[src/rtl/mem_port_arbiter_pkg.sv]
// Shared types and helpers for the two-requester memory port arbiter.
// The state and owner enums are shared by the arbiter and anything that observes it.
package mem_port_arbiter_pkg;

  localparam int ARB_STATE_WIDTH = 2;

  typedef enum logic [ARB_STATE_WIDTH-1:0] {
    ARB_IDLE  = 2'd0,
    ARB_ISSUE = 2'd1,
    ARB_WAIT  = 2'd2
  } arbState_t;

  typedef enum logic {
    OWNER_FETCH = 1'b0,
    OWNER_LSU   = 1'b1
  } owner_t;

  // Counter width able to hold 0 .. cycles-1, never narrower than one bit.
  function automatic int cntWidth(input int cycles);
    return (cycles > 1) ? $clog2(cycles) : 1;
  endfunction

endpackage

[src/rtl/mem_port_arbiter_rr_picker_2.sv]
// Combinational two-way picker: round-robin between a and b, or b-wins-ties.
// last_grant: 1 = b was granted most recently.
module rr_picker_2 (
  input  logic req_a,
  input  logic req_b,
  input  logic last_grant,
  input  logic priority_en,
  output logic gnt_valid,
  output logic gnt_b
);

  always_comb begin
    gnt_valid = req_a | req_b;
    gnt_b     = 1'b0;
    if (req_a && req_b) begin
      gnt_b = priority_en | ~last_grant;
    end else begin
      gnt_b = req_b;
    end
  end

endmodule

[src/rtl/mem_port_arbiter.sv]
// Shares one memory port between instruction fetch and the LSU.
// One outstanding transaction, round-robin or LSU-priority, with a response watchdog.
module mem_port_arbiter
  import mem_port_arbiter_pkg::*;
#(
  parameter int DATA_WIDTH     = 32,
  parameter int LSU_PRIORITY   = 0,
  parameter int TIMEOUT_CYCLES = 64
) (
  input  logic                  clk,
  input  logic                  reset,
  input  logic                  fetch_req,
  input  logic [DATA_WIDTH-1:0] fetch_addr,
  output logic                  fetch_gnt,
  output logic                  fetch_rvalid,
  output logic                  fetch_err,
  input  logic                  lsu_req,
  input  logic                  lsu_we,
  input  logic [DATA_WIDTH-1:0] lsu_addr,
  input  logic [DATA_WIDTH-1:0] lsu_wdata,
  input  logic [3:0]            lsu_wmask,
  output logic                  lsu_gnt,
  output logic                  lsu_rvalid,
  output logic                  lsu_err,
  output logic [DATA_WIDTH-1:0] rdata,
  output logic                  mem_req,
  output logic                  mem_we,
  output logic [DATA_WIDTH-1:0] mem_addr,
  output logic [DATA_WIDTH-1:0] mem_wdata,
  output logic [3:0]            mem_wmask,
  input  logic                  mem_ready,
  input  logic                  mem_rvalid,
  input  logic [DATA_WIDTH-1:0] mem_rdata
);

  localparam int             CNT_W   = cntWidth(TIMEOUT_CYCLES);
  localparam logic           TO_EN   = (TIMEOUT_CYCLES != 0);
  localparam logic [CNT_W-1:0] TO_LAST = CNT_W'(TIMEOUT_CYCLES - 1);
  localparam logic           PRIO_EN = (LSU_PRIORITY != 0);

  arbState_t        state;
  owner_t           owner;
  owner_t           lastGrant;
  logic [CNT_W-1:0] waitCnt;

  logic pickValid;
  logic pickLsu;
  logic issueAccept;
  logic respHit;
  logic timeoutHit;

  rr_picker_2 u_picker (
    .req_a       (fetch_req),
    .req_b       (lsu_req),
    .last_grant  (lastGrant == OWNER_LSU),
    .priority_en (PRIO_EN),
    .gnt_valid   (pickValid),
    .gnt_b       (pickLsu)
  );

  assign rdata = mem_rdata;

  // Handshake pulses are decoded from the registered state; gating with reset
  // keeps an aborted transaction from emitting gnt/rvalid/err in the reset cycle.
  always_comb begin
    issueAccept  = reset && (state == ARB_ISSUE) && mem_ready;
    respHit      = reset && (state == ARB_WAIT) && mem_rvalid;
    timeoutHit   = reset && TO_EN && (state == ARB_WAIT) && !mem_rvalid &&
                   (waitCnt == TO_LAST);
    fetch_gnt    = issueAccept && (owner == OWNER_FETCH);
    lsu_gnt      = issueAccept && (owner == OWNER_LSU);
    fetch_rvalid = respHit && (owner == OWNER_FETCH);
    lsu_rvalid   = respHit && (owner == OWNER_LSU);
    fetch_err    = timeoutHit && (owner == OWNER_FETCH);
    lsu_err      = timeoutHit && (owner == OWNER_LSU);
  end

  always_ff @(posedge clk) begin
    if (!reset) begin
      state     <= ARB_IDLE;
      owner     <= OWNER_FETCH;
      lastGrant <= OWNER_LSU;
      waitCnt   <= '0;
      mem_req   <= 1'b0;
      mem_we    <= 1'b0;
      mem_addr  <= '0;
      mem_wdata <= '0;
      mem_wmask <= '0;
    end else begin
      case (state)
        ARB_IDLE: begin
          if (pickValid) begin
            mem_req <= 1'b1;
            state   <= ARB_ISSUE;
            if (pickLsu) begin
              owner     <= OWNER_LSU;
              mem_we    <= lsu_we;
              mem_addr  <= lsu_addr;
              mem_wdata <= lsu_wdata;
              mem_wmask <= lsu_wmask;
            end else begin
              owner     <= OWNER_FETCH;
              mem_we    <= 1'b0;
              mem_addr  <= fetch_addr;
              mem_wdata <= '0;
              mem_wmask <= '0;
            end
          end
        end
        ARB_ISSUE: begin
          if (issueAccept) begin
            mem_req   <= 1'b0;
            lastGrant <= owner;
            waitCnt   <= '0;
            state     <= ARB_WAIT;
          end
        end
        ARB_WAIT: begin
          waitCnt <= waitCnt + 1'b1;
          if (respHit || timeoutHit) begin
            state <= ARB_IDLE;
          end
        end
        default: begin
          state   <= ARB_IDLE;
          mem_req <= 1'b0;
        end
      endcase
    end
  end

endmodule

[config.mk]
export PLATFORM = asap7
export DESIGN_NAME = mem_port_arbiter
export DESIGN_NICKNAME = d
export VERILOG_FILES = /design/src/rtl/mem_port_arbiter_pkg.sv /design/src/rtl/mem_port_arbiter_rr_picker_2.sv /design/src/rtl/mem_port_arbiter.sv
export SDC_FILE = /design/constraint.sdc
export NUM_CORES = 1
export LEC_CHECK = 0
export BUFFER_PORTS_ARGS = -buffer_cell BUFx4_ASAP7_75t_R
export CAP_MARGIN = 10
export CORE_ASPECT_RATIO = 0.6
export CORE_UTILIZATION = 48
export CORNER = TC
export CTS_BUF_LIST = BUFx2_ASAP7_75t_R BUFx4_ASAP7_75t_R BUFx8_ASAP7_75t_R
export DETAILED_ROUTE_END_ITERATION = 7
export PLACE_DENSITY = 0.83
export SLEW_MARGIN = 0
export SYNTH_ARGS = -nofsm -noshare
export SYNTH_HDL_FRONTEND = slang
export SYNTH_SLANG_ARGS = --single-unit
[constraint.sdc]
# times in ps, capacitances in fF
create_clock -name clk -period 300 [get_ports clk]
set_input_delay 30 -clock clk [delete_from_list [all_inputs] [get_ports clk]]
set_output_delay 30 -clock clk [all_outputs]
set_load 1 [all_outputs]
==> summary by stage, run 1 <==
Route
The total length of routed M3 wires is about 580 microns. The total vias in the final route is ~4700. For this block, the routed nets add up to 1418 microns of wire. For this block, the initial DRC count from the detailed router was 107. Once detail routing completed, the nets flagged for antenna violations numbered 0.

In the routed design, unresolved DRC markers number 0. The highest routed metal layer is M6. In the final routing, the length of wire on M2 measures 552 microns. The mean number of vias per cell is 6.907. Wire segments on M4 add up to 199 microns in the final route. The per-cell routed wire length is 2.067 microns. The number of search-and-repair iterations in the first detailed-routing pass is 3.

Cells and area
The fill cell total of the finished layout is 636. The count of antenna diodes in the layout is 0. For this run, the post-layout net count is 759. Compared with the post-synthesis result, the final layout area differs by 29.32%.

The fraction of layout instances using a drive strength above 1 is roughly three fifths. The final design area excluding fillers is 77.68 sq um.

Die
The die covers 175.4 sq um. The starting utilization of the core area is 49.96%. The core region is 120.2 sq um.

The die is 16.44 microns wide. The height of the chip is 10.67 microns. For this design the top-level I/O count stands at 247. The total number of placement rows is 31.

Place
The placed cell area is about 76 sq um. The post-DP HPWL is roughly 1100 microns. The total of buffers placed on input and output ports is between 150 and 200. The routability congestion estimate is approximately 0.53.

Clocking
The clock net in this run drives a total of 80 sinks. The total clock buffers created by CTS is 9. The clock passes through at most 2 buffers. The later pin in the worst-skew pair is clocked with a latency of 64 ps. The clock tree synthesis step divided the H-tree into 3 levels. The number of buffers added to fix hold violations after cts is 0. The clock-pin slew on the worst setup and hold paths is around 26 ps. Clock tree synthesis selected as its root buffer the cell BUFx4. The TritonCTS clock tree is done.

Worst setup path
The signal on the critical path passes through OR3x2, OR5x1, NOR2x1, BUFx4f. The delay of the slowest cell on the worst path is 61 ps. The required time of the worst setup path is 270 ps. Data arrives at the worst endpoint at ~270 ps. The worst setup path is launched from a flip-flop. The cell type of the slowest stage on the worst timing path is OR5x1. The kind of end point of the critical path is a primary output. By startpoint and endpoint, the worst setup path is classified as flip-flop to primary output.

Of all nets on the critical path, the largest fanout is 6.

Power
The worst-case IR drop observed on VDD is 2616 uV. Power spread over the standard cell area amounts to 9860 nW/um^2. The power consumption is 0.7659 mW. The cell leakage power is 81.50 nW.

Synth
The count of synthesis-stage warnings from yosys is 1. Among all cell types in the netlist, the one instantiated most often is INVx1. The number of nets in the synthesized netlist is 622. The synthesized instance count is 483. The commonest cells after synthesis are 81 x INVx1, 80 x DFFHQNx1, 71 x OA21x2. The fraction of synthesized cell area taken by the top area cell type is 38.83%. The total standard cell area after synthesis is between 60 and 70 sq um. The sequential fraction of the synthesis area is roughly 39%. The average size of a mapped cell is between 0.1 and 0.15 sq um.

The predominant post-synthesis flop cell is DFFHQNx1. Counting flops with an async set or reset pin after synthesis yields a share of 0%. By area the synthesized netlist is led by DFFHQNx1 39%, OA21x2 12%, BUFx2 7.8%, OA211x2 6.8%, INVx1 5.9%. The register bit total from synthesis is 80. The library cell with the largest summed area after synthesis is DFFHQNx1. Synthesis instantiated 23 different standard cells from the library.

GRT
Entering global routing, the biggest net connects 52 pins. The global router's overall resource usage is 9.936%. After global routing the overflow that remains totals 0. The global-route wire length before repair is 2235 microns. The number of global-route vias before repair is roughly 4600.

STA
Static timing analysis puts the maximum clock frequency at 3376 MHz. The transition time of the tightest slew-check pin is 144.4 ps. The setup clock skew after layout is 4.101 ps. The final count of negative-setup-slack endpoints is 0.

The number of slew-limit violations in the final report is 0. The remaining max-slew budget at the tightest pin is between 50% and 60%. The smallest clock period supported by the final layout is computed as 296.2 ps. In the finished design, the share of the clock period the worst path needs comes to just under 100%. The number of endpoints with negative hold slack in the final report is 0. Setup repair after global routing could not meet its margin everywhere.

Outcome
The run finished with clean final reports.

Min path
The path type of the worst min-delay path is primary input to flip-flop.

Job
Max-cap violations in this run came to 0.
## worst paths after layout
path	start	endpoint	slack [ps]	cells after the start
setup / recovery	waitCnt[2]	lsu_err	4	4
hold / removal	lsu_wdata[22]	mem_wdata[22]	8	3
setup reg to reg	state[1]	mem_wdata[20]	26	5
hold reg to reg	waitCnt[4]	waitCnt[4]	69	2
## area by class of cell
cell class | count | area (sq um) | area share, %
well taps | 62 | 1.808 | 2.327
flip-flops and latches | 80 | 23.34 | 30.05
inverters | 81 | 3.558 | 4.580
clock inverters | 5 | 0.3937 | 0.5068
clock buffers | 10 | 1.094 | 1.408
multi-input cells | 252 | 27.60 | 35.53
repair buffers | 196 | 19.89 | 25.60
## state kept, by name, summed over array words and instances (netlist names)
signal     cells
lastGrant      1
mem_addr      32
mem_req        1
mem_wdata     32
mem_we         1
mem_wmask      4
owner          1
state          2
waitCnt        6
## placed cells by master, fill, tap and decap left out
cell type / count
BUFx4f: 2
INVx2: 2
AO22x1: 17
BUFx8: 1
OR3x2: 1
NAND2x1: 1
OA21x2: 71
INVx1: 80
INVx3: 2
OA211x2: 35
AND3x1: 7
AND2x2: 23
BUFx6f: 1
AO21x1: 38
OR5x1: 2
DFFHQNx2: 1
INVx4: 1
OR4x2: 1
AO22x2: 20
INVx5: 1
OR3x1: 1
OR4x1: 1
AND2x4: 21
DFFHQNx1: 79
BUFx3: 13
NOR2x1: 3
OAI21x1: 4
NAND2x2: 1
AND4x1: 5
BUFx4: 189
## critical path: cells and delay by family, from the launching register on
family | cells | cell delay [ps]
AND/OR/NAND/NOR | 3 | 124
buffers and inverters | 1 | 20
flip-flops | 1 | 58
## layer usage
metal | track usage (%) | vias to the layer above
M1 | - | 1860
M2 | 22.32 | 2404
M3 | 17.53 | 321
M4 | 5.730 | 141
M5 | 3.314 | 12
M6 | 0.2556 | 0
M7 | 0 | -
## through the flow
stage / utilization (%) / cells / worst slack [ps] / TNS (ps) / hold WS, ps
global route: 64.61 / 686 / -6.056 / -10.50 / 4.163
floorplan: - / 483 / 77.43 / 0 / 53.60
global placement: 62.90 / 666 / 35.05 / 0 / 60.02
detailed placement: 62.90 / 666 / 28.36 / 0 / 60.02
finish: 64.61 / 686 / 3.806 / 0 / 8.322
CTS: 64.47 / 685 / 0.6001 / 0 / 6.715
## cell families (layout without fill, tap and decap cells)
| family | count (synthesis) | after routing | synth area share (%) |
|---|---|---|---|
| AO/OA/AOI/OAI | 185 | 185 | 33.74 |
| flip-flops | 80 | 80 | 38.83 |
| AND/OR/NAND/NOR | 67 | 67 | 12.09 |
| buffers and inverters | 151 | 292 | 15.34 |
## power by group
group / leakage (nW) / internal (mW) / total, mW / switching [mW]
sequential: 17.9 / 0.349 / 0.358 / 0.00818
combinational: 61.8 / 0.136 / 0.225 / 0.0884
clock: 1.75 / 0.0724 / 0.184 / 0.111
## repair_timing
item	in CTS	in global routing
hold endpoints to repair	0	0
pin swaps	1	2
gates resized for setup	3	3
setup endpoints to repair	2	2
setup buffers	4	1
Note: power is estimated with default switching activity, not from simulation.
==> run 2: changes to the inputs <==
CORE_ASPECT_RATIO = 0.5   (was 0.6)
==> run 2 against run 1 <==
Utilization is 1.3 points lower; sequential power hardly changed; worst hold slack better by 0.38 ps; sequential share of layout area is 0.21 points lower; worst setup slack better by 6.1 ps; largest cell class unchanged; highest routed layer is now M5.
==> summary by stage, run 2 (synthesis results as in run 1) <==
Outcome
Outcome: complete, no violations (unchanged).

Clocking
The number of buffers added to fix hold violations after cts is 0 (unchanged). The total number of clock tree sinks was 80 (unchanged). The TritonCTS clock tree is done (unchanged).

The total clock buffers created by CTS came to 9 (unchanged). The buffer type at the clock tree root is BUFx4 (unchanged). The insertion delay to the later sink of the worst-skew pair is 64 ps (about the same).

The clock-pin slew on the worst setup and hold paths is 25 ps (was 26 ps). The H-tree depth is 3 (unchanged). The maximum number of buffers from clock root to sink came to 2 (unchanged).

Worst setup path
The critical path's top delay family is compound AO/OA/AOI/OAI gates (was simple AND/OR/NAND/NOR gates). The classification of the worst setup path is flip-flop to flip-flop (was flip-flop to primary output). The cell type of the slowest stage on the worst timing path is DFFHQNx2 (was OR5x1). The type of element launching the critical path is a flip-flop (unchanged). CP cell instances: BUFx3, BUFx3, AND2x4, OA21x2, OA21x2, OA21x2 (was OR3x2, OR5x1, NOR2x1, BUFx4f). The maximum net fanout on the critical path is 34 (was 6). The worst setup slack for register-to-register paths is 10 ps (was 26 ps). The kind of end point of the critical path is a flip-flop (was primary output). By instance count, the cell type seen most on the critical path is OA21x2. The cell depth of the worst flop-to-flop path came to 6 (was 5). The required time of the worst setup path is 352 ps (was 270 ps).

The number of logic stages on the critical path including buffering was 6 (was 4). The delay of the slowest cell on the worst path is 75 ps (was 61 ps). The data arrival time of the critical path is 343 ps (was 266 ps). The buffer and inverter count on the worst path came to 2 (was 1). The startpoint of the lowest-slack register-to-register path is state[0] (was state[1]). The destination of the worst register-to-register timing path is mem_addr[6] (was mem_wdata[20]).

GRT
The global-route wire length before repair is 2094 microns (was 2235 microns). The number of global-route vias before repair is 4589 (was 4641). The global route total overflow is 0 (unchanged). The global router's overall resource usage was 9.042% (was 9.936%). The pin count of the biggest net entering global routing is 84 (was 52).

STA
The remaining max-slew budget at the tightest pin was 55.67% (was 54.89%). The number of endpoints with negative hold slack in the final report is 0 (unchanged). The hold slack came to 8.706 ps (was 8.322 ps). The setup TNS after final layout was 0 ps (unchanged). The number of slew-limit violations in the final report is 0 (unchanged). The setup clock skew after layout is 3.715 ps (was 4.101 ps). RSZ-0062 raised after global routing: false (was true).

The worst setup slack after layout was 9.856 ps (was 3.806 ps). The post-route fraction of the period consumed by the critical path was 96.71% (was 98.73%). The transition time of the tightest slew-check pin is 141.9 ps (was 144.4 ps). The final period demand of the worst path was 290.1 ps (was 296.2 ps). The final count of negative-setup-slack endpoints is 0 (unchanged). The upper clock frequency limit is 3447 MHz (was 3376 MHz).

Power
The largest voltage drop on the vdd net is 4015 uV (was 2616 uV). The power consumption is 0.7874 mW (was 0.7659 mW). The cell leakage power is 82.59 nW (was 81.50 nW). The power density relative to cell area came to 10070 nW/um^2 (was 9860 nW/um^2).

Die
The area of the core is 123.5 sq um (was 120.2 sq um). The total number of placement rows was 29 (was 31). The area of the die is 176.6 sq um (was 175.4 sq um). The floorplan die width is 17.82 microns (was 16.44 microns). The starting utilization of the core area was 48.65% (was 49.96%). The height of the chip came to 9.910 microns (was 10.67 microns). The number of I/O pins came to 247 (unchanged).

Cells and area
The utilization of the core after routing was 63.36% (was 64.61%). The final design area excluding fillers came to 78.22 sq um (was 77.68 sq um). The leading cell type in the layout, fill and taps excluded is BUFx4 (unchanged). The count of antenna diodes in the layout is 0 (unchanged).

The growth of design area from synthesis to finish is 30.22% (was 29.32%). The final non-filler cell total is 687 (was 686). The fraction of layout instances using a drive strength above 1 is 62.16% (was 61.86%). Largest registers ranked by flip-flop count: mem_addr: 32 flops, mem_wdata: 32 flops, waitCnt: 6 flops (unchanged). The number of nets in the finished design is 763 (was 759).

Commonest cells after routing, fill and taps aside: 191 x BUFx4, 79 x INVx1, 79 x DFFHQNx1 (was 189 x BUFx4, 80 x INVx1, 79 x DFFHQNx1).

Route
The total vias in the final route is 4744 (was 4738). The number of search-and-repair iterations in the first detailed-routing pass was 3 (unchanged). The mean number of vias per cell is 6.905 (was 6.907). The first-iteration detailed-routing DRC count came to 114 (was 107). The total length of routed wires is 1311 microns (was 1418 microns).

The count of nets left with antenna violations after detail routing is 0 (unchanged). The post-detailed-route DRC marker count is 0 (unchanged). The per-cell routed wire length is 1.908 microns (was 2.067 microns).

Place
The post-DP HPWL came to 968.5 microns (was 1064 microns). The pre-CTS setup slack was 39.39 ps (was 28.36 ps). The total instance count after detailed placement is 664 (was 666). The total of buffers placed on input and output ports is 182 (unchanged). The placed cell area came to 75.74 sq um (was 75.63 sq um). The routability congestion estimate is 0.5431 (was 0.5312).

Min path
The number of cells traversed by the worst hold path was 3 (unchanged). The start point of the worst hold path is lsu_wdata[23] (was lsu_wdata[22]). The path type of the worst min-delay path is primary input to flip-flop (unchanged). The hold-critical path endpoint is mem_wdata[23] (was mem_wdata[22]).

Job
The number of maximum-capacitance constraint violations was 0 (unchanged).
## run 2: cell count changes in the layout (fill, tap and decap cells not counted), sizes merged
cell / before / now
BUF: 206 / 212
INV: 86 / 85
## run 2: worst register-to-register path: stages (launching register included)
cell and delay, ps:
DFFHQNx2 75, BUFx3 27, BUFx3 18, AND2x4 20
OA21x2 71, OA21x2 46, OA21x2 22
## run 2: where the power goes
group / switching (mW) / total [mW] / internal (mW)
registers: 0.00849 / 0.358 / 0.349
clock network: 0.112 / 0.205 / 0.0932
logic: 0.0871 / 0.224 / 0.137
## run 2: cell type report
cell class | instances | area, sq um
Fill cell | 654 | 45.24
Multi-Input combinational cell | 252 | 27.59
Sequential cell | 80 | 23.34
Timing Repair Buffer | 200 | 20.27
Inverter | 81 | 3.572
Tap cell | 58 | 1.691
Clock buffer | 12 | 1.443
Clock inverter | 4 | 0.3208
## run 2: metal layers
layer / wire [microns] / part of all wire (%) / GRT usage [%] / vias to the layer above
M4: 109 / 8.3 / 3.774 / 186
M5: 112 / 8.5 / 4.683 / 0
M7: 0 / 0 / 0 / -
M1: - / - / - / 1869
M3: 602 / 46 / 17.67 / 301
M2: 486 / 37 / 18.24 / 2388
M6: 0 / 0 / 0 / 0
## run 2: what timing repair did
action,in CTS,in global routing
pin swaps,2,1
gates resized for setup,3,1
setup buffers,2,5
endpoints found under the setup margin,2,4
## run 2: how the worst max path moves through the flow
stage / to / from / slack [ps]
final: mem_addr[6] / state[0] / 10
after global routing: lsu_err / state[0] / 2
after CTS: fetch_gnt / state[0] / 2
after detailed placement: mem_addr[20] / state[0] / 39
after global placement: mem_addr[15] / state[0] / 43
after floorplan: mem_wdata[26] / state[1] / 77
==> run 3: changes to the inputs <==
ABC_AREA = 1   (was default)
CORE_UTILIZATION = 49   (was 48)
PLACE_DENSITY = 0.84   (was 0.83)
SLEW_MARGIN = 15   (was 0)
==> run 3 against run 2 <==
Critical path depth fell by 1; die area rose by 2.9%; cell count rose by 21%; largest cell class unchanged; register-to-register slack improved by 27 ps.
==> summary by stage, run 3 <==
Cells and area
The growth of design area from synthesis to finish is 36.33% (was 30.22%). Commonest cells after routing, fill and taps aside: 191 x BUFx4, 116 x INVx1, 113 x NAND2x1 (was 191 x BUFx4, 79 x INVx1, 79 x DFFHQNx1). The utilization of the core after routing is 68.88% (was 63.36%). The count of antenna diodes in the layout came to 0 (unchanged). The final design area excluding fillers is 86.50 sq um (was 78.22 sq um).

The final non-filler cell total is 833 (was 687). The fraction of layout instances using a drive strength above 1 is 42.71% (was 62.16%). Largest registers ranked by flip-flop count: mem_addr: 32 flops, mem_wdata: 32 flops, waitCnt: 6 flops (unchanged).

The leading cell type in the layout, fill and taps excluded is BUFx4 (unchanged). The number of nets in the finished design is 910 (was 763). The fill cell total of the finished layout is 632 (was 654).

The area used by multi-input combinational logic is 29.80 sq um (was 27.59 sq um). The area taken by flip-flops and latches is 23.33 sq um (was 23.34 sq um).

Min path
The hold-critical path endpoint is state[1] (was mem_wdata[23]). The start point of the worst hold path is mem_rvalid (was lsu_wdata[23]). The number of cells traversed by the worst hold path was 4 (was 3). The path type of the worst min-delay path is primary input to flip-flop (unchanged).

GRT
The global-route wire length before repair is 2230 microns (was 2094 microns). The pin count of the biggest net entering global routing was 48 (was 84). The global router's overall resource usage is 9.327% (was 9.042%). The number of global-route vias before repair is 5316 (was 4589). The global route total overflow is 0 (unchanged).

STA
The setup TNS after final layout was 0 ps (unchanged). The final count of negative-setup-slack endpoints came to 0 (unchanged). The worst setup slack after layout is 9.471 ps (was 9.856 ps). The number of slew-limit violations in the final report is 0 (unchanged). The remaining max-slew budget at the tightest pin is 62.44% (was 55.67%). RSZ-0062 raised after global routing: false (unchanged).

The number of endpoints with negative hold slack in the final report is 0 (unchanged). The post-route fraction of the period consumed by the critical path came to 96.84% (was 96.71%). The setup clock skew after layout is 3.794 ps (was 3.715 ps). The upper clock frequency limit was 3442 MHz (was 3447 MHz).

The transition time of the tightest slew-check pin came to 120.2 ps (was 141.9 ps). The hold slack came to 5.865 ps (was 8.706 ps). The final period demand of the worst path came to 290.5 ps (was 290.1 ps).

Worst setup path
The startpoint of the lowest-slack register-to-register path is state[0] (unchanged). The type of element launching the critical path was a flip-flop (unchanged). The maximum net fanout on the critical path came to 4 (was 34). The worst setup slack for register-to-register paths came to 37 ps (was 10 ps). The kind of end point of the critical path was a primary output (was flip-flop).

The data arrival time of the critical path is 261 ps (was 343 ps). The required time of the worst setup path is 270 ps (was 352 ps). The classification of the worst setup path is flip-flop to primary output (was flip-flop to flip-flop). The cell depth of the worst flop-to-flop path is 6 (unchanged). The destination of the worst register-to-register timing path is mem_wdata[0] (was mem_addr[6]).

Power
The largest voltage drop on the vdd net came to 3622 uV (was 4015 uV). The cell leakage power was 82.27 nW (was 82.59 nW). The power density relative to cell area is 8823 nW/um^2 (was 10070 nW/um^2).

The power consumption was 0.7632 mW (was 0.7874 mW).

Clocking
The clock-pin slew on the worst setup and hold paths is 24 ps (was 25 ps). The H-tree depth is 3 (unchanged). The total clock buffers created by CTS was 9 (unchanged). The TritonCTS clock tree is done (unchanged).

The maximum number of buffers from clock root to sink is 2 (unchanged). The insertion delay to the later sink of the worst-skew pair is 62 ps (was 64 ps). The total number of clock tree sinks came to 80 (unchanged). The buffer type at the clock tree root is BUFx4 (unchanged).

Synth
The average size of a mapped cell is 0.1137 sq um (was 0.1244 sq um). The library cell with the largest summed area after synthesis is DFFHQNx1 (unchanged). The sequential fraction of the synthesis area is 36.76% (was 38.83%). The most common cell in the synthesized netlist was INVx1 (unchanged).

The fraction of synthesized cell area taken by the top area cell type is 36.76% (was 38.83%). The predominant post-synthesis flop cell is DFFHQNx1 (unchanged). The share of synthesized flip-flops with an asynchronous set or reset came to 0% (unchanged). The number of nets in the synthesized netlist is 697 (was 622). The register bit total from synthesis is 80 (unchanged). The count of synthesis-stage warnings from yosys is 1 (unchanged). The number of distinct library cell variants in the gate-level netlist after synthesis was 23 (unchanged). The total standard cell area after synthesis came to 63.45 sq um (was 60.07 sq um). The synthesized instance count is 558 (was 483). Most frequent cells after synthesis: 118 x INVx1, 114 x NAND2x1, 80 x DFFHQNx1 (was 81 x INVx1, 80 x DFFHQNx1, 71 x OA21x2).

Cell types with the largest area share after synthesis: DFFHQNx1 37%, NAND2x1 16%, AOI21x1 14%, INVx1 8.1%, OA21x2 6.4% (was DFFHQNx1 39%, OA21x2 12%, BUFx2 7.8%, OA211x2 6.8%, INVx1 5.9%).

Die
The total number of placement rows came to 29 (unchanged). The starting utilization of the core area came to 50.53% (was 48.65%). The area of the core was 125.6 sq um (was 123.5 sq um).

The area of the die was 181.8 sq um (was 176.6 sq um). The floorplan die width is 18.09 microns (was 17.82 microns). The height of the chip is 10.05 microns (was 9.910 microns). The number of I/O pins is 247 (unchanged).

Route
The mean number of vias per cell came to 6.084 (was 6.905). The count of nets left with antenna violations after detail routing is 0 (unchanged). The number of search-and-repair iterations in the first detailed-routing pass came to 3 (unchanged).

The total length of routed M3 wires is 656 microns (was 602 microns). The total M4 wirelength after detailed routing is 131 microns (was 109 microns). The total length of routed wires is 1352 microns (was 1311 microns). The total vias in the final route was 5068 (was 4744).

The first-iteration detailed-routing DRC count is 90 (was 114). The per-cell routed wire length was 1.623 microns (was 1.908 microns). The post-detailed-route DRC marker count is 0 (unchanged). The routed length on M2 is 442 microns (was 486 microns).

Place
The pre-CTS setup slack came to 41.11 ps (was 39.39 ps). The post-DP HPWL is 988.1 microns (was 968.5 microns). The total instance count after detailed placement is 744 (was 664). The total of buffers placed on input and output ports is 182 (unchanged). The routability congestion estimate is 0.5357 (was 0.5431). The placed cell area was 79.46 sq um (was 75.74 sq um).

Job
The number of maximum-capacitance constraint violations is 0 (unchanged).

Outcome
Outcome: complete, no violations (unchanged).
[run 3: cell count changes after synthesis, sizes merged, moves of 8 or more]
| cell | previous run | this run |
|---|---|---|
| NAND2 | 2 | 115 |
| AOI21 | 0 | 77 |
| AND2 | 44 | 4 |
| INV | 81 | 119 |
| AO22 | 37 | 0 |
| OA211 | 35 | 0 |
| OA21 | 71 | 40 |
| BUF | 70 | 62 |
| NOR2 | 3 | 11 |
[run 3: area by class of cell]
type,count,share of cell area [%]
Inverter,119,6.085
Clock inverter,3,0.2528
Clock buffer,12,1.433
Tap cell,58,1.955
Multi-Input combinational cell,297,34.45
Sequential cell,80,26.97
Timing Repair Buffer,264,28.86
[run 3: how the worst max path moves through the flow]
stage	from	endpoint	slack [ps]	depth (start not counted)
after floorplan	state[0]	waitCnt[2]	79	5
after global placement	state[1]	mem_wdata[1]	45	6
after detailed placement	state[1]	mem_wmask[1]	41	6
after CTS	waitCnt[0]	fetch_err	0.2	5
after global routing	state[0]	fetch_err	2	4
final	state[0]	lsu_gnt	9	5
[run 3: logic make-up (layout without fill, tap and decap cells)]
group / after synthesis / in the layout / share of synthesized area, %
compound gates: 157 / 157 / 26.61
buf+inv: 181 / 398 / 16.45
flops: 80 / 80 / 36.76
simple gates: 140 / 140 / 20.17
[run 3: timing repair]
| action | in CTS | in global routing |
|---|---|---|
| hold buffers | 70 | 0 |
| resized for setup | 2 | 1 |
| hold endpoints to repair | 70 | 0 |
| endpoints found under the setup margin | 4 | 2 |
| setup buffers | 1 | 3 |
[run 3: worst max-delay path, stage by stage, from the launching register on]
cell and delay (ps):
DFFHQNx1 77, INVx1 28, NAND2x1 17, OR3x1 38, INVx1 13, BUFx4 25
[run 3: routing by layer]
metal	up-vias	share of wire [%]	track usage [%]
M1	2093	-	-
M4	190	9.7	4.137
M2	2468	33	16.97
M6	0	0	0
M3	317	49	19.64
M5	0	9.0	4.800
M7	-	0	0
[run 3: power breakdown]
| part | switching, mW | leakage [nW] | internal [mW] |
|---|---|---|---|
| Combinational | 0.103 | 62.7 | 0.122 |
| Clock | 0.106 | 1.68 | 0.0755 |
| Sequential | 0.0113 | 17.9 | 0.345 |
| Total | 0.221 | 82.3 | 0.542 |
